This run uses the IHP SG13G2 PDK with a modified .lib file. The gates' delay, capacitance and power values were changed, so the results differ from those of the original IHP SG13G2. The other PDK files (.lef, .gds, wire RC) are unchanged.

$ cat src/rtl/johnson_seq_ctrl_if.sv
// Control/status bundle for the Johnson sequencer.
// master drives requests, slave returns state and decodes.
interface johnson_seq_ctrl_if #(
  parameter int WIDTH = 4,
  parameter int CNT_W = 8,
  parameter int IDX_W = 3
);
  logic             start;
  logic [CNT_W-1:0] run_len;
  logic             dir;
  logic             hold;
  logic             abort;
  logic             load;
  logic [WIDTH-1:0] load_val;
  logic             busy;
  logic             done;
  logic             aborted;
  logic             err;
  logic [WIDTH-1:0] count;
  logic [2*WIDTH-1:0] phase;
  logic [IDX_W-1:0] phase_idx;

  modport master (
    output start, run_len, dir, hold, abort, load, load_val,
    input  busy, done, aborted, err, count, phase, phase_idx
  );

  modport slave (
    input  start, run_len, dir, hold, abort, load, load_val,
    output busy, done, aborted, err, count, phase, phase_idx
  );
endinterface

$ cat src/rtl/johnson_seq_ctrl.sv
// Run-length sequencer for a WIDTH-stage Johnson counter.
// Steps fwd/rev under start/busy/done with pause, abort and checked load.
module johnson_seq_ctrl #(
  parameter int WIDTH = 4,
  parameter int CNT_W = 8,
  parameter int IDX_W = 3
) (
  input logic clk,
  input logic reset,
  johnson_seq_ctrl_if.slave bus
);

  typedef enum logic [1:0] {IDLE, RUN, PAUSE} state_e;

  state_e           state_q, state_d;
  logic [WIDTH-1:0] count_q, count_d;
  logic [CNT_W-1:0] rem_q, rem_d;
  logic             busy_q, busy_d;
  logic             done_q, done_d;
  logic             abrt_q, abrt_d;
  logic             err_q, err_d;

  logic [2*WIDTH-1:0] phase;
  logic [IDX_W-1:0]   idx;
  logic               ld_ok;
  logic [WIDTH-1:0]   stepped;

  localparam logic [WIDTH-1:0] SEED = WIDTH'(1);

  // Code for index i: low ones fill first, then low zeros fill.
  function automatic logic [WIDTH-1:0] code_of(input int i);
    logic [WIDTH-1:0] ones;
    ones = '1;
    if (i < WIDTH) return ones >> (WIDTH - 1 - i);
    else           return ones << (i - WIDTH + 1);
  endfunction

  always_comb begin
    phase = '0;
    idx   = '0;
    ld_ok = 1'b0;
    for (int i = 0; i < 2*WIDTH; i++) begin
      if (count_q == code_of(i)) begin
        phase[i] = 1'b1;
        idx      = IDX_W'(i);
      end
      if (bus.load_val == code_of(i)) ld_ok = 1'b1;
    end
  end

  assign stepped = bus.dir ?
    {~count_q[0], count_q[WIDTH-1:1]} :
    {count_q[WIDTH-2:0], ~count_q[WIDTH-1]};

  always_comb begin
    state_d = state_q;
    count_d = count_q;
    rem_d   = rem_q;
    done_d  = 1'b0;
    abrt_d  = 1'b0;
    err_d   = 1'b0;
    unique case (state_q)
      IDLE: begin
        if (bus.load) begin
          if (ld_ok) begin
            count_d = bus.load_val;
          end else begin
            count_d = SEED;
            err_d   = 1'b1;
          end
        end else if (bus.start) begin
          if (bus.run_len == '0) begin
            done_d = 1'b1;
          end else begin
            rem_d   = bus.run_len;
            state_d = RUN;
          end
        end
      end
      RUN: begin
        if (bus.abort) begin
          state_d = IDLE;
          abrt_d  = 1'b1;
        end else if (bus.hold) begin
          state_d = PAUSE;
        end else begin
          count_d = stepped;
          rem_d   = rem_q - CNT_W'(1);
          if (rem_q == CNT_W'(1)) begin
            state_d = IDLE;
            done_d  = 1'b1;
          end
        end
      end
      PAUSE: begin
        if (bus.abort) begin
          state_d = IDLE;
          abrt_d  = 1'b1;
        end else if (!bus.hold) begin
          state_d = RUN;
        end
      end
      default: state_d = IDLE;
    endcase
    busy_d = (state_d != IDLE);
  end

  always_ff @(posedge clk or posedge reset) begin
    if (reset) begin
      state_q <= IDLE;
      count_q <= SEED;
      rem_q   <= '0;
      busy_q  <= 1'b0;
      done_q  <= 1'b0;
      abrt_q  <= 1'b0;
      err_q   <= 1'b0;
    end else begin
      state_q <= state_d;
      count_q <= count_d;
      rem_q   <= rem_d;
      busy_q  <= busy_d;
      done_q  <= done_d;
      abrt_q  <= abrt_d;
      err_q   <= err_d;
    end
  end

  assign bus.busy      = busy_q;
  assign bus.done      = done_q;
  assign bus.aborted   = abrt_q;
  assign bus.err       = err_q;
  assign bus.count     = count_q;
  assign bus.phase     = phase;
  assign bus.phase_idx = idx;

endmodule

$ cat src/flat_wrapper.sv
// flat-port wrapper written by rule: the top's interface ports become plain ports
module johnson_seq_ctrl_flat 
#(
  parameter int WIDTH = 4,
  parameter int CNT_W = 8,
  parameter int IDX_W = 3
)
  (clk, reset, bus_start, bus_run_len, bus_dir, bus_hold, bus_abort, bus_load, bus_load_val, bus_busy, bus_done, bus_aborted, bus_err, bus_count, bus_phase, bus_phase_idx);
  johnson_seq_ctrl_if #(.WIDTH(WIDTH), .CNT_W(CNT_W), .IDX_W(IDX_W)) bus_i ();
  input logic clk;
  input logic reset;
  input wire logic [$bits(bus_i.start)-1:0] bus_start;
  input wire logic [$bits(bus_i.run_len)-1:0] bus_run_len;
  input wire logic [$bits(bus_i.dir)-1:0] bus_dir;
  input wire logic [$bits(bus_i.hold)-1:0] bus_hold;
  input wire logic [$bits(bus_i.abort)-1:0] bus_abort;
  input wire logic [$bits(bus_i.load)-1:0] bus_load;
  input wire logic [$bits(bus_i.load_val)-1:0] bus_load_val;
  output wire logic [$bits(bus_i.busy)-1:0] bus_busy;
  output wire logic [$bits(bus_i.done)-1:0] bus_done;
  output wire logic [$bits(bus_i.aborted)-1:0] bus_aborted;
  output wire logic [$bits(bus_i.err)-1:0] bus_err;
  output wire logic [$bits(bus_i.count)-1:0] bus_count;
  output wire logic [$bits(bus_i.phase)-1:0] bus_phase;
  output wire logic [$bits(bus_i.phase_idx)-1:0] bus_phase_idx;
  assign bus_i.start = bus_start;
  assign bus_i.run_len = bus_run_len;
  assign bus_i.dir = bus_dir;
  assign bus_i.hold = bus_hold;
  assign bus_i.abort = bus_abort;
  assign bus_i.load = bus_load;
  assign bus_i.load_val = bus_load_val;
  assign bus_busy = bus_i.busy;
  assign bus_done = bus_i.done;
  assign bus_aborted = bus_i.aborted;
  assign bus_err = bus_i.err;
  assign bus_count = bus_i.count;
  assign bus_phase = bus_i.phase;
  assign bus_phase_idx = bus_i.phase_idx;
  johnson_seq_ctrl #(.WIDTH(WIDTH), .CNT_W(CNT_W), .IDX_W(IDX_W)) u_core (.clk(clk), .reset(reset), .bus(bus_i));
endmodule
$ cat config.mk
export PLATFORM = ihp-sg13g2
export DESIGN_NAME = johnson_seq_ctrl_flat
export DESIGN_NICKNAME = d
export VERILOG_FILES = /design/src/rtl/johnson_seq_ctrl_if.sv /design/src/rtl/johnson_seq_ctrl.sv /design/src/flat_wrapper.sv
export SDC_FILE = /design/constraint.sdc
export NUM_CORES = 1
export LEC_CHECK = 0
export ABC_AREA = 1
export BUFFER_PORTS_ARGS = -buffer_cell sg13g2_buf_2
export CAP_MARGIN = 20
export CORE_MARGIN = 22
export CORE_UTILIZATION = 58
export CTS_CLUSTER_DIAMETER = 80
export DETAILED_ROUTE_END_ITERATION = 6
export GPL_TIMING_DRIVEN = 0
export LIB_FILES = /design/modified/sg13g2_stdcell_typ_1p20V_25C.lib
export PLACE_DENSITY = 0.87
export SLEW_MARGIN = 40
export SYNTH_ARGS = -nofsm -noshare
export SYNTH_HDL_FRONTEND = slang
export SYNTH_SLANG_ARGS = --single-unit
$ cat constraint.sdc
create_clock -name clk -period 3.1 [get_ports clk]
set_input_delay 0.93 -clock clk [delete_from_list [all_inputs] [get_ports clk]]
set_output_delay 0.93 -clock clk [all_outputs]
set_load 0.02 [all_outputs]
$ cat ihp-sg13g2_excerpts/config.mk
# Some lines of ihp-sg13g2/config.mk
# A value set with ?= is a default, which the design's own settings replace.
export DONT_USE_CELLS += \
sg13g2_lgcp_1 \
sg13g2_sighold \
sg13g2_slgcp_1 \
sg13g2_dfrbp_2
export MIN_ROUTING_LAYER    ?= Metal2
export MAX_ROUTING_LAYER    ?= Metal5
$ cat ihp-sg13g2_excerpts/tech.lef
# Some lines of ihp-sg13g2/lef/sg13g2_tech.lef
LAYER Metal1
  TYPE ROUTING ;
  DIRECTION HORIZONTAL ;
  PITCH 0.42 ;
  WIDTH 0.16 ;
END Metal1
LAYER Metal2
  TYPE ROUTING ;
  DIRECTION VERTICAL ;
  PITCH 0.48 ;
  WIDTH 0.20 ;
END Metal2
LAYER Metal3
  TYPE ROUTING ;
  DIRECTION HORIZONTAL ;
  PITCH 0.42 ;
  WIDTH 0.20 ;
END Metal3
LAYER Metal4
  TYPE ROUTING ;
  DIRECTION VERTICAL ;
  PITCH 0.48 ;
  WIDTH 0.20 ;
END Metal4
LAYER Metal5
  TYPE ROUTING ;
  DIRECTION HORIZONTAL ;
  PITCH 0.42 ;
  WIDTH 0.20 ;
END Metal5
# Some lines of ihp-sg13g2/lef/sg13g2_stdcell.lef
SITE CoreSite
  CLASS CORE ;
  SIZE 0.48 BY 3.78 ;
END CoreSite
$ cat ihp-sg13g2_excerpts/setRC.tcl
# Some lines of ihp-sg13g2/setRC.tcl
# kohm/um and pF/um, for estimates until the routed wires are extracted.
set_layer_rc -layer Metal2 -resistance 2.53519E-03 -capacitance 1.69121E-04
set_layer_rc -layer Metal3 -resistance 1.54329E-03 -capacitance 1.82832E-04
set_layer_rc -layer Metal4 -resistance 6.31424E-04 -capacitance 1.66454E-04
set_layer_rc -layer Metal5 -resistance 6.84051E-04 -capacitance 8.57431E-05
set_wire_rc -signal -resistance 2.07259E-03 -capacitance 1.73072E-04
set_wire_rc -clock -resistance 2.48603E-03 -capacitance 1.44812E-04
$ cat ihp-sg13g2_excerpts/modified/cells.lib
/* modified .lib: these are not the original PDK's values */
/* Excerpt of the modified library that the flow read. It holds, for a selection of cell families,
   the type with the most total area after synthesis (run 1). Some cells of the worst setup path
   after synthesis (run 1) are included. Delay tables are given for some arcs of that path, cut to
   the rows and columns near its slews and loads. Where several tables fit an arc's edges, the
   slowest sets its delay; tables that set no delay on this path are left out. Further tables are
   examples, with their first few index points only. Everything else is left out. */
/* /design/modified/sg13g2_stdcell_typ_1p20V_25C.lib (modified) */
library (sg13g2_stdcell_typ_1p20V_25C) {
  delay_model : table_lookup;
  capacitive_load_unit (1,pf);
  leakage_power_unit : "1pW";
  time_unit : "1ns";
  voltage_unit : "1V";
  input_threshold_pct_fall : 50;
  input_threshold_pct_rise : 50;
  nom_voltage : 1.2;
  output_threshold_pct_fall : 50;
  output_threshold_pct_rise : 50;
  slew_lower_threshold_pct_fall : 20;
  slew_lower_threshold_pct_rise : 20;
  slew_upper_threshold_pct_fall : 80;
  slew_upper_threshold_pct_rise : 80;
  power_lut_template (POWER_7x7ds1) {
    variable_1 : input_transition_time;
    variable_2 : total_output_net_capacitance;
  }
  lu_table_template (TIMING_DELAY_7x7ds1) {
    variable_1 : input_net_transition;
    variable_2 : total_output_net_capacitance;
  }
  power_lut_template (passive_POWER_7x1ds1) {
    variable_1 : input_transition_time;
  }
  cell (sg13g2_a21oi_1) {
    area : 9.072;
    cell_leakage_power : 231.244;
    pin (Y) {
      direction : "output";
      function : "!((A1*A2)+B1)";
    }
    pin (A1) {
      direction : "input";
      capacitance : 0.00325503;
      rise_capacitance : 0.00322479;
      fall_capacitance : 0.00328527;
    }
    pin (A2) {
      direction : "input";
      capacitance : 0.00329345;
      rise_capacitance : 0.00334349;
      fall_capacitance : 0.00324341;
    }
    pin (B1) {
      direction : "input";
      capacitance : 0.00310855;
      rise_capacitance : 0.0031847;
      fall_capacitance : 0.00303241;
    }
  }
  cell (sg13g2_a22oi_1) {
    area : 10.8486;
    pin (Y) {
      direction : "output";
      function : "!((A1*A2)+(B1*B2))";
      timing () {
        related_pin : "B1";
        timing_sense : negative_unate;
        timing_type : combinational;
        when : "(A1 * !A2)";
        cell_rise (TIMING_DELAY_7x7ds1) {
          index_1 ("0.174, 0.3294, 0.6408");
          index_2 ("0.001, 0.0234");
          values ( \
            "0.201723, 0.482919", \
            "0.255564, 0.59727", \
            "0.329147, 0.77418" \
          );
        }
      }
    }
    pin (A1) {
      direction : "input";
      capacitance : 0.0033519;
      rise_capacitance : 0.00332702;
      fall_capacitance : 0.00337678;
    }
    pin (A2) {
      direction : "input";
      capacitance : 0.00334335;
      rise_capacitance : 0.00339882;
      fall_capacitance : 0.00328788;
    }
    pin (B1) {
      direction : "input";
      capacitance : 0.0032809;
      rise_capacitance : 0.00342905;
      fall_capacitance : 0.00313276;
    }
    pin (B2) {
      direction : "input";
      capacitance : 0.00325662;
      rise_capacitance : 0.00332509;
      fall_capacitance : 0.00318816;
    }
  }
  cell (sg13g2_and2_1) {
    area : 9.072;
    cell_leakage_power : 302.742;
    pin (X) {
      direction : "output";
      function : "(A*B)";
      timing () {
        related_pin : "A";
        timing_sense : positive_unate;
        timing_type : combinational;
        cell_rise (TIMING_DELAY_7x7ds1) {
          index_1 ("0.0186, 0.0966");
          index_2 ("0.001, 0.0234, 0.039");
          values ( \
            "0.108065, 0.220184, 0.29142", \
            "0.160534, 0.274239, 0.345351" \
          );
        }
      }
    }
    pin (A) {
      direction : "input";
      capacitance : 0.00244086;
      rise_capacitance : 0.0024426;
      fall_capacitance : 0.00243911;
    }
    pin (B) {
      direction : "input";
      capacitance : 0.00243468;
      rise_capacitance : 0.00248592;
      fall_capacitance : 0.00238343;
    }
  }
  cell (sg13g2_buf_8) {
    area : 23.5872;
    cell_leakage_power : 1565.48;
    pin (X) {
      direction : "output";
      function : "A";
      timing () {
        related_pin : "A";
        timing_sense : positive_unate;
        timing_type : combinational;
        cell_rise (TIMING_DELAY_7x7ds1) {
          index_1 ("0.0186, 0.0966");
          index_2 ("0.001, 0.1872");
          values ( \
            "0.0776599, 0.178908", \
            "0.130213, 0.233096" \
          );
        }
      }
    }
    pin (A) {
      direction : "input";
      capacitance : 0.0115638;
      rise_capacitance : 0.0117569;
      fall_capacitance : 0.0113707;
    }
  }
  cell (sg13g2_dfrbpq_1) {
    area : 48.9888;
    cell_leakage_power : 975.086;
    pin (Q) {
      direction : "output";
      function : "IQ";
      timing () {
        related_pin : "CLK";
        timing_sense : non_unate;
        timing_type : rising_edge;
        cell_fall (TIMING_DELAY_7x7ds1) {
          index_1 ("0.0186, 0.0966");
          index_2 ("0.001, 0.0234, 0.039");
          values ( \
            "0.299313, 0.405689, 0.472838", \
            "0.372274, 0.478895, 0.54631" \
          );
        }
      }
    }
    pin (CLK) {
      direction : "input";
      capacitance : 0.00329592;
      rise_capacitance : 0.00353353;
      fall_capacitance : 0.00301871;
      internal_power () {
        rise_power (passive_POWER_7x1ds1) {
          index_1 ("0.0186, 0.0966");
          values ( \
            "0.00839557, 0.00810198" \
          );
        }
      }
    }
    pin (D) {
      direction : "input";
      capacitance : 0.00168935;
      rise_capacitance : 0.00167734;
      fall_capacitance : 0.00170137;
    }
    pin (RESET_B) {
      direction : "input";
      capacitance : 0.00605313;
      rise_capacitance : 0.00606494;
      fall_capacitance : 0.00604327;
    }
    ff (IQ,IQN) {
      clear : "RESET_B'";
      clocked_on : "CLK";
      next_state : "D";
    }
  }
  cell (sg13g2_inv_1) {
    area : 5.4432;
    cell_leakage_power : 116.556;
    pin (Y) {
      direction : "output";
      function : "!(A)";
      timing () {
        related_pin : "A";
        timing_sense : negative_unate;
        timing_type : combinational;
        cell_rise (TIMING_DELAY_7x7ds1) {
          index_1 ("0.0966, 0.174, 0.3294");
          index_2 ("0.0234, 0.039");
          values ( \
            "0.221639, 0.299875", \
            "0.280192, 0.367552", \
            "0.370771, 0.48096" \
          );
        }
      }
      internal_power () {
        related_pin : "A";
        rise_power (POWER_7x7ds1) {
          index_1 ("0.0186, 0.0966, 0.174");
          index_2 ("0.001, 0.0234, 0.039");
          values ( \
            "0.00168539, 0.00216731, 0.00216068", \
            "0.00168489, 0.00189904, 0.00198414", \
            "0.00188855, 0.00183722, 0.00188862" \
          );
        }
      }
    }
    pin (A) {
      direction : "input";
      capacitance : 0.00286745;
      rise_capacitance : 0.0029192;
      fall_capacitance : 0.00281571;
    }
  }
  cell (sg13g2_mux2_1) {
    area : 18.144;
    cell_leakage_power : 426.166;
    pin (X) {
      direction : "output";
      function : "(!S*A0)+(S*A1)";
      timing () {
        related_pin : "A0";
        timing_sense : positive_unate;
        timing_type : combinational;
        cell_rise (TIMING_DELAY_7x7ds1) {
          index_1 ("0.0186, 0.0966");
          index_2 ("0.001, 0.0234");
          values ( \
            "0.0839835, 0.159055", \
            "0.121735, 0.19716" \
          );
        }
      }
    }
    pin (A0) {
      direction : "input";
      capacitance : 0.00344788;
      rise_capacitance : 0.00350053;
      fall_capacitance : 0.00339522;
    }
    pin (A1) {
      direction : "input";
      capacitance : 0.00357692;
      rise_capacitance : 0.00362936;
      fall_capacitance : 0.00352448;
    }
    pin (S) {
      direction : "input";
      capacitance : 0.00626238;
      rise_capacitance : 0.00631977;
      fall_capacitance : 0.006205;
    }
  }
  cell (sg13g2_nand2_1) {
    area : 7.2576;
    cell_leakage_power : 103.994;
    pin (Y) {
      direction : "output";
      function : "!(A*B)";
      timing () {
        related_pin : "A";
        timing_sense : negative_unate;
        timing_type : combinational;
        cell_fall (TIMING_DELAY_7x7ds1) {
          index_1 ("0.174, 0.3294, 0.6408");
          index_2 ("0.001, 0.0234");
          values ( \
            "0.107867, 0.329965", \
            "0.136668, 0.421734", \
            "0.17751, 0.557149" \
          );
        }
      }
    }
    pin (A) {
      direction : "input";
      capacitance : 0.00383829;
      rise_capacitance : 0.00389376;
      fall_capacitance : 0.00378281;
    }
    pin (B) {
      direction : "input";
      capacitance : 0.0039609;
      rise_capacitance : 0.00411772;
      fall_capacitance : 0.00380407;
    }
  }
  cell (sg13g2_nor2_1) {
    area : 7.2576;
    cell_leakage_power : 96.1913;
    pin (Y) {
      direction : "output";
      function : "!(A+B)";
      timing () {
        related_pin : "A";
        timing_sense : negative_unate;
        timing_type : combinational;
        cell_rise (TIMING_DELAY_7x7ds1) {
          index_1 ("0.0186, 0.0966, 0.174");
          index_2 ("0.001, 0.0234");
          values ( \
            "0.0457232, 0.18848", \
            "0.0715156, 0.222404", \
            "0.0855301, 0.252004" \
          );
        }
      }
      internal_power () {
        related_pin : "B";
        rise_power (POWER_7x7ds1) {
          index_1 ("0.0186, 0.0966");
          index_2 ("0.001, 0.0234");
          values ( \
            "0.00208262, 0.00247215", \
            "0.00200484, 0.002236" \
          );
        }
      }
    }
    pin (A) {
      direction : "input";
      capacitance : 0.00352719;
      rise_capacitance : 0.00349413;
      fall_capacitance : 0.00356025;
    }
    pin (B) {
      direction : "input";
      capacitance : 0.00338611;
      rise_capacitance : 0.00347161;
      fall_capacitance : 0.00330059;
    }
  }
  cell (sg13g2_o21ai_1) {
    area : 9.072;
    cell_leakage_power : 262.145;
    pin (Y) {
      direction : "output";
      function : "!((A1+A2)*B1)";
      timing () {
        related_pin : "A1";
        timing_sense : negative_unate;
        timing_type : combinational;
        cell_rise (TIMING_DELAY_7x7ds1) {
          index_1 ("0.0186, 0.0966");
          index_2 ("0.001, 0.0234, 0.039");
          values ( \
            "0.103604, 0.346622, 0.513025", \
            "0.14779, 0.39685, 0.563692" \
          );
        }
      }
    }
    pin (A1) {
      direction : "input";
      capacitance : 0.00323669;
      rise_capacitance : 0.00332561;
      fall_capacitance : 0.00314776;
    }
    pin (A2) {
      direction : "input";
      capacitance : 0.00320698;
      rise_capacitance : 0.00338644;
      fall_capacitance : 0.00302751;
    }
    pin (B1) {
      direction : "input";
      capacitance : 0.00308124;
      rise_capacitance : 0.00316764;
      fall_capacitance : 0.00299485;
    }
  }
  cell (sg13g2_xor2_1) {
    area : 14.5152;
    cell_leakage_power : 216.236;
    pin (X) {
      direction : "output";
      function : "(A^B)";
      timing () {
        related_pin : "A";
        timing_sense : non_unate;
        timing_type : combinational;
        cell_rise (TIMING_DELAY_7x7ds1) {
          index_1 ("0.0186, 0.0966");
          index_2 ("0.001, 0.0234, 0.039");
          values ( \
            "0.0828039, 0.26884, 0.396257", \
            "0.123149, 0.315511, 0.443342" \
          );
        }
      }
    }
    pin (A) {
      direction : "input";
      capacitance : 0.00746885;
      rise_capacitance : 0.00755775;
      fall_capacitance : 0.00737994;
    }
    pin (B) {
      direction : "input";
      capacitance : 0.00667629;
      rise_capacitance : 0.0067818;
      fall_capacitance : 0.00657079;
    }
  }
}
# results with the modified .lib
* Yosys cells after proc, flatten, opt, wreduce, memory -nomap -nowiden *
Index checks and enable logic that the tools add are counted.

storage, ports and cells
  register bits = 18
  latch bits = 0
  memory bits (writable) = 0
  ROM bits = 0
  input port bits = 19
  output and inout port bits = 19
  logic and storage cells = 98
  memories kept = 0

operators by class
  $add $sub $neg = 1
  $mul = 0
  div/mod/pow operators = 0
  order comparisons = 0
  equality and inequality tests = 23
  shift operators = 0
  mux-type cells = 56
  bitwise logic cells = 2
  reduce and logical (&&, ||, !) cells = 9

operators by type and width
  kind                                                 number
  two-way mux 8 bit                                    5
  equality test 4 bit, second input constant           8
  two-way mux 1 bit                                    28
  two-way mux 2 bit                                    10
  two-way mux 4 bit                                    5
  one-hot mux 8 bit (2 select lines)                   1
  two-way mux 3 bit                                    4
  inequality test 2 bit, second input constant         6
  equality test 4 x 1 -> 1 bit, second input constant  2
  equality test 4 x 2 -> 1 bit, second input constant  2
  equality test 4 x 3 -> 1 bit, second input constant  2
  equality test 8 x 1 -> 1 bit, second input constant  1
  logical NOT 4 bit                                    2
  logical NOT 8 bit                                    1
  one-hot mux 4 bit (2 select lines)                   1
  subtractor 8 x 1 -> 8 bit, second input constant     1
  one-hot mux 2 bit (3 select lines)                   1
  AND reduction 6 bit                                  1
  AND reduction 4 bit                                  1
  nonzero test 2 bit                                   2
  equality test 2 x 1 -> 1 bit, second input constant  1
  equality test 2 bit, second input constant           1
  logical NOT 2 bit                                    1
  NOT 1 bit                                            2
  2 further kinds                                      2

* Depth between registers and ports, before layout *
Gate-level depths: netlist (run 1).

  depth after elaboration = 12
  depth in mapped cells = 10
  depth with buffers taken out = 10

* Worst setup path before layout (run 1) *
Ideal clock, no wire load.

  kind = register to output
  from = register u_core.count_q[0] (netlist: u_core.bus.count[0])
  to = output bus_phase_idx[0]
  data arrival time = 1432 ps
  required time = 2170 ps
  path slack = 738 ps
  stages on the path, launching flop included = 4
  path buffers = 0
  cells stage by stage = dfrbpq_1 inv_1 nand2_1 a22oi_1

on the way
  cells in the longest elaborated chain, start to end = 8
  elaborated cells on any way between the ends = 14
  those cells by class = eq/ne (6); mux (7); reduce/logical (1)

RTL lines
  item                            line                     text
  start: declaration              johnson_seq_ctrl.sv:16   logic [WIDTH-1:0] count_q, count_d;
  start signal: assignment        johnson_seq_ctrl.sv:119  count_q <= count_d;
  equality test 4 x 2 -> 1 bit    johnson_seq_ctrl.sv:43   if (count_q == code_of(i)) begin
  two-way mux 1 bit               johnson_seq_ctrl.sv:43
  two-way mux 2 bit (2 in a row)  johnson_seq_ctrl.sv:43
  two-way mux 3 bit (3 in a row)  johnson_seq_ctrl.sv:43
  two-way mux 3 bit *             johnson_seq_ctrl.sv:43
  end: declaration                flat_wrapper.sv:25       output wire logic [$bits(bus_i.phase_idx)-1:0] bus_phase_idx;

Mark *: on every way between the ends. The rest lies on a longest branch, timed or not.

* Final worst setup path (run 1) *
Ends and elaborated chain as after synthesis.

* Use of the excerpt's cells after synthesis (run 1) *
instances and area
  cell type                     number  area (um2)
  dfrbpq_1                      18      881.8
  nor2_1                        65      471.7
  inv_1                         33      179.6
  a21oi_1                       10      90.7
  nand2_1                       8       58.1
  o21ai_1                       4       36.3
  buf_8                         1       23.6
  mux2_1                        1       18.1
  xor2_1                        1       14.5
  a22oi_1                       1       10.8
  and2_1                        1       9.1
  types not in the excerpt (9)  57      553.4
  all cells                     200     2347.8

* Worst setup path after synthesis (run 1), arc by arc *
Ideal clock, no wire load.

start of the path
  kind = register to output
  clock arrival at the launching flip-flop = 0.0000 ns

arc by arc
  cell type  pins      edge in and out  input slew (ns)  load capacitance (pF)  arc delay (ns)  output arrival (ns)
  dfrbpq_1   CLK -> Q  rise -> fall     0.0000           0.0166                 0.3559          0.3559
  inv_1      A -> Y    fall -> rise     0.1148           0.0341                 0.2904          0.6463
  nand2_1    A -> Y    rise -> fall     0.2670           0.0163                 0.3026          0.9489
  a22oi_1    B1 -> Y   fall -> rise     0.2375           0.0200                 0.4832          1.4321

end of the path
  data arrival time = 1.4321 ns
  required time = 2.1700 ns
  path slack = 0.7379 ns

# results with the modified .lib
==> flow_summary.toml, run 1 <==
[timing]
fin_crit_sh = 0.912
finalClockSkew_ps = 9.73
tightestPinTransition_ps = 374
max-slew-margin-rel = 0.851
fmax_ghz = 0.354
fin_tns_setup_ps = 0
setup_viol = 0
maxSlewViolCount = 0
rsz0062_at_grt = "false"
hold_violations = 0
drv_fanout = 0
period_needed_ps = 2830

[clock_tree]
clock_sinks = 18
postCtsSetupBuffers = 0
cts_tree = "built"
clkSlewWorstSetupHoldPaths_ps = 90
clockRootBuffer = "buf_2"
clock_latency_ps = 310
cts_buffer_depth = 2
ctsHoldBuffers = 0
post_cts_resize_count = 0
htree_levels = 2
cts_buffers = 5

[place]
hpwlAfterDp_mm = 3.95
post_dp_cell_area_sq_um = 2720
dp.cells = 242
gp_congestion = 0.524
port_buffers = 37

[final_layout]
final_common_cell = "nor2_1"
drive_gt1_frac = 0.233
area_growth_pct = 18.5
final_nets = 268
antennaDiodeCount = 0
finalInstanceArea_sq_um = 2780
final_cell_mix = "nor2_1, buf_2, inv_1"
final_cells = 249

[drt]
wirelength_mm = 4.85
initialDrtViolationCount = 102
drc = 0
drt-pass1-iter-count = 4
vias = 1338
drtAntennaViolNets = 0
via_per_inst = 5.37
wl_per_cell_um = 19.5

[floorplan]
coreArea_sq_um = 3830
start_util = 0.613
die_area_sq_um = 11600
die_x_um = 108
fp.dieH_um = 108
nWellTaps = 0
io_pins = 38
num_rows = 16

[synth]
synth_top_area_frac = 0.376
synth_warnings = 1
yosys-top-cells-area = "dfrbpq_1, nor2_1, inv_1, nor3_1, nor2b_1"
mappedNetlistArea_sq_um = 2350
ys_types = 20
syn_inst = 200
synth_fp_nets = 219
avgSynthCellArea_sq_um = 11.7
seq_area_frac_synth = 0.376
ys_ff_latch = 18
yosysTopAreaCell = "dfrbpq_1"

[global_routing]
antenna_found_initial = 0
grt_max_degree = 9
grt_pass1_wl_mm = 7.85
grt_overflow = 0
grtUsageTotal = 0.0638
grt_pass1_vias = 1323

[run_status]
status = "finished, final reports clean"

[setup_path]
crit_path_top_delay_cell = "dfrbpq_1"
crit_family = "buffers and inverters"
crit_buf_inv = 2
crit_arrival_ps = 1900
critical_path_required_ps = 2170
path_cells = "inv_1, nand2_1, a22oi_1, buf_2"
end_kind = "primary output"
path_max_fanout = 5
worst_path_largest_cell_delay_ps = 470
start_kind = "register"
crit_type = "reg -> out"

[min_path]
hold_class = "reg -> reg"

[pwr]
p_leak_nw = 147
power.total_uw = 646
power.density_nw_per_um2 = 232
peakVddDrop_mv = 2.79

[run]
cap_violations = 0
==> flip-flops by register name (all words and copies together), names as in the netlist <==
signal / count
u_core.rem_q: 8
u_core.bus.count: 4
u_core.state_q: 2
u_core.bus.aborted: 1
u_core.bus.busy: 1
u_core.bus.done: 1
u_core.bus.err: 1
==> metrics by stage <==
step	hold slack (ps)	util	worst slack (ps)
finish	645	0.726	272
global route	699	0.726	24.9
CTS	648	0.726	262
detailed placement	605	0.710	451
global placement	592	0.700	623
floorplan	562	-	738
==> synthesized netlist by cell type, drive strengths merged <==
library cell,n
nor3,19
nand2,8
inv,35
mux2,1
dfrbpq,18
buf,3
a22oi,1
xor2,1
a21oi,14
and2,1
nor4,4
nand3,4
nor2b,18
o21ai,4
nor2,69
==> cells by family (layout without fill, tap and decap cells) <==
family,count (synthesis),after routing,synth area share
XOR/XNOR,1,1,0.00618
flip-flops,18,18,0.376
buffers and inverters,38,87,0.100
AND/OR/NAND/NOR,123,123,0.427
AO/OA/AOI/OAI,19,19,0.0834
multiplexers,1,1,0.00773
==> area by class of cell <==
cell class / instances / area, sq um
multi-input cells: 144 / 1230
fillers: 213 / 1050
flip-flops and latches: 18 / 882
repair buffers: 42 / 372
inverters: 35 / 194
clock buffers: 7 / 63.5
plain buffers: 3 / 41.7
==> worst min-delay path: stages (launching register included) <==
cell and delay (ps):
dfrbpq_1 440, nor2_2 100, a21oi_2 60
==> layer usage <==
| layer | part of all wire | vias up | global-route usage | wire length, um |
|---|---|---|---|---|
| Metal1 | - | 736 | - | - |
| Metal2 | 0.57 | 571 | 0.173 | 2770 |
| Metal3 | 0.40 | 31 | 0.0929 | 1950 |
| Metal4 | 0.027 | 0 | 0 | 133 |
| Metal5 | 0 | - | 0 | 0 |
==> final timing paths <==
| path | from | endpoint | slack (ps) | cells past startpoint |
|---|---|---|---|---|
| min reg2reg | u_core.rem_q[2] | u_core.rem_q[2] | 650 | 2 |
| max | u_core.bus.count[0] | bus_phase_idx[0] | 270 | 4 |
| min | u_core.rem_q[2] | u_core.rem_q[2] | 650 | 2 |
| min in group asynchronous | reset | u_core.rem_q[2] | 1150 | 2 |
| max in group asynchronous | reset | u_core.bus.done | 1400 | 3 |
| max reg2reg | u_core.state_q[0] | u_core.rem_q[0] | 890 | 8 |
==> report_power, final <==
part	total, mW	internal, mW	switching (mW)
logic	0.224	0.0813	0.142
registers	0.322	0.282	0.0406
clock network	0.0998	0.0387	0.0610
total	0.646	0.402	0.244
No activity file was read; power rests on OpenSTA's default activity.
==> inputs of run 2 (changes only) <==
CORE_UTILIZATION = 50   (was 58)
PLACE_DENSITY = 0.76   (was 0.87)
# results with the modified .lib
==> flow_summary.toml, run 2 (synthesis gave the netlist of run 1 again) <==
[place]
place_ws_ps = 367
port_buffers = 37
hpwlAfterDp_mm = 3.95
gp_congestion = 0.501

[setup_path]
crit_family = "flip-flops"
crit_arrival_ps = 1870
end_kind = "primary output"
crit_buf_inv = 2
path_max_fanout = 5
crit_path_top_delay_cell = "dfrbpq_1"
path_cells = "inv_1, nand2_1, a22oi_1, buf_2"
worstSetupPathDepth = 4
reg2reg_depth = 8
start_kind = "register"
critical_path_required_ps = 2170
worst_path_largest_cell_delay_ps = 480
crit_type = "reg -> out"

[clock_tree]
postCtsSetupBuffers = 0
cts_buffers = 5
clock_sinks = 18
clock_latency_ps = 310
cts_buffer_depth = 2
ctsHoldBuffers = 0
htree_levels = 2
clockRootBuffer = "buf_2"
clkSlewWorstSetupHoldPaths_ps = 100
post_cts_resize_count = 0
cts_tree = "built"

[timing]
fin_tns_setup_ps = 0
finalWorstSetupSlack_ps = 304
max-slew-margin-rel = 0.857
period_needed_ps = 2800
tightestPinTransition_ps = 359
rsz0062_at_grt = "false"
drv_fanout = 0
finalClockSkew_ps = 16.8
hold_slack_ps = 652
hold_violations = 0
fin_crit_sh = 0.902
fmax_ghz = 0.358
maxSlewViolCount = 0
setup_viol = 0

[final_layout]
antennaDiodeCount = 0
drive_gt1_frac = 0.233
final_cell_mix = "nor2_1, buf_2, inv_1"
multiInputGateArea_sq_um = 1230
n_fill_cell = 269
seqCellArea_sq_um = 882
largest_reg_flops = 8
largest_register = "u_core.rem_q"
final_nets = 268
area_growth_pct = 18.5
final_common_cell = "nor2_1"

[pwr]
power.total_uw = 641
power.density_nw_per_um2 = 230
peakVddDrop_mv = 1.50
p_leak_nw = 212

[drt]
drtAntennaViolNets = 0
wl_metal4_um = 100
vias = 1309
wirelength_mm = 4.68
drt-pass1-iter-count = 4
wl_per_cell_um = 18.8
via_per_inst = 5.26
initialDrtViolationCount = 46
drc = 0
wl_metal3_mm = 1.98
wl_metal2_mm = 2.59

[floorplan]
nWellTaps = 0
coreArea_sq_um = 4380
die_area_sq_um = 12700
num_rows = 17
fp.dieH_um = 113
io_pins = 38
die_x_um = 113
start_util = 0.536

[global_routing]
grt_pass1_wl_mm = 7.65
grt_pass1_vias = 1339
grt_overflow = 0
antenna_found_initial = 0
grtUsageTotal = 0.0551
grt_max_degree = 9

[min_path]
worstHoldPathCells = 2
hold_class = "reg -> reg"

[run]
cap_violations = 0

[run_status]
status = "finished, final reports clean"
[run 2: cell counts in the layout (fill, tap and decap cells not counted)]
No cell type changed its count.
[run 2: layer usage]
layer,part of all wire,global-route usage
Metal2,0.55,0.141
Metal3,0.42,0.0848
Metal4,0.021,0.00231
Metal5,0,0
[run 2: worst register-to-register path: stages (launching register included)]
cell      delay (ps)
dfrbpq_1         450
inv_2            110
nor2_2           160
nand2_1          170
o21ai_1          150
nor2b_2          250
buf_8            160
buf_1            310
a21oi_1          260
[run 2: cell type report]
type | instances | share of cell area
Buffer | 3 | 0.0150
Clock buffer | 7 | 0.0228
Inverter | 35 | 0.0698
Multi-Input combinational cell | 144 | 0.442
Sequential cell | 18 | 0.317
Timing Repair Buffer | 42 | 0.134
[run 2: power breakdown]
group / switching, mW / internal [mW]
clock: 0.0582 / 0.0387
combinational: 0.139 / 0.0812
sequential: 0.0413 / 0.282
total: 0.238 / 0.402
[run 2: worst paths after layout]
path | start | endpoint | slack [ps]
min in group asynchronous | reset | u_core.rem_q[7] | 1190
max in group asynchronous | reset | u_core.rem_q[1] | 1390
min | u_core.rem_q[2] | u_core.rem_q[2] | 650
max | u_core.bus.count[0] | bus_phase_idx[0] | 300
max reg2reg | u_core.state_q[0] | u_core.rem_q[3] | 790
min reg2reg | u_core.rem_q[2] | u_core.rem_q[2] | 650
[run 2: stage by stage]
step | utilization | instance area, sq um | cells
after floorplan | - | 2350 | 200
after global routing | 0.635 | 2780 | 249
final | 0.635 | 2780 | 249
after CTS | 0.635 | 2780 | 249
after global placement | 0.613 | 2680 | 237
after detailed placement | 0.621 | 2720 | 242
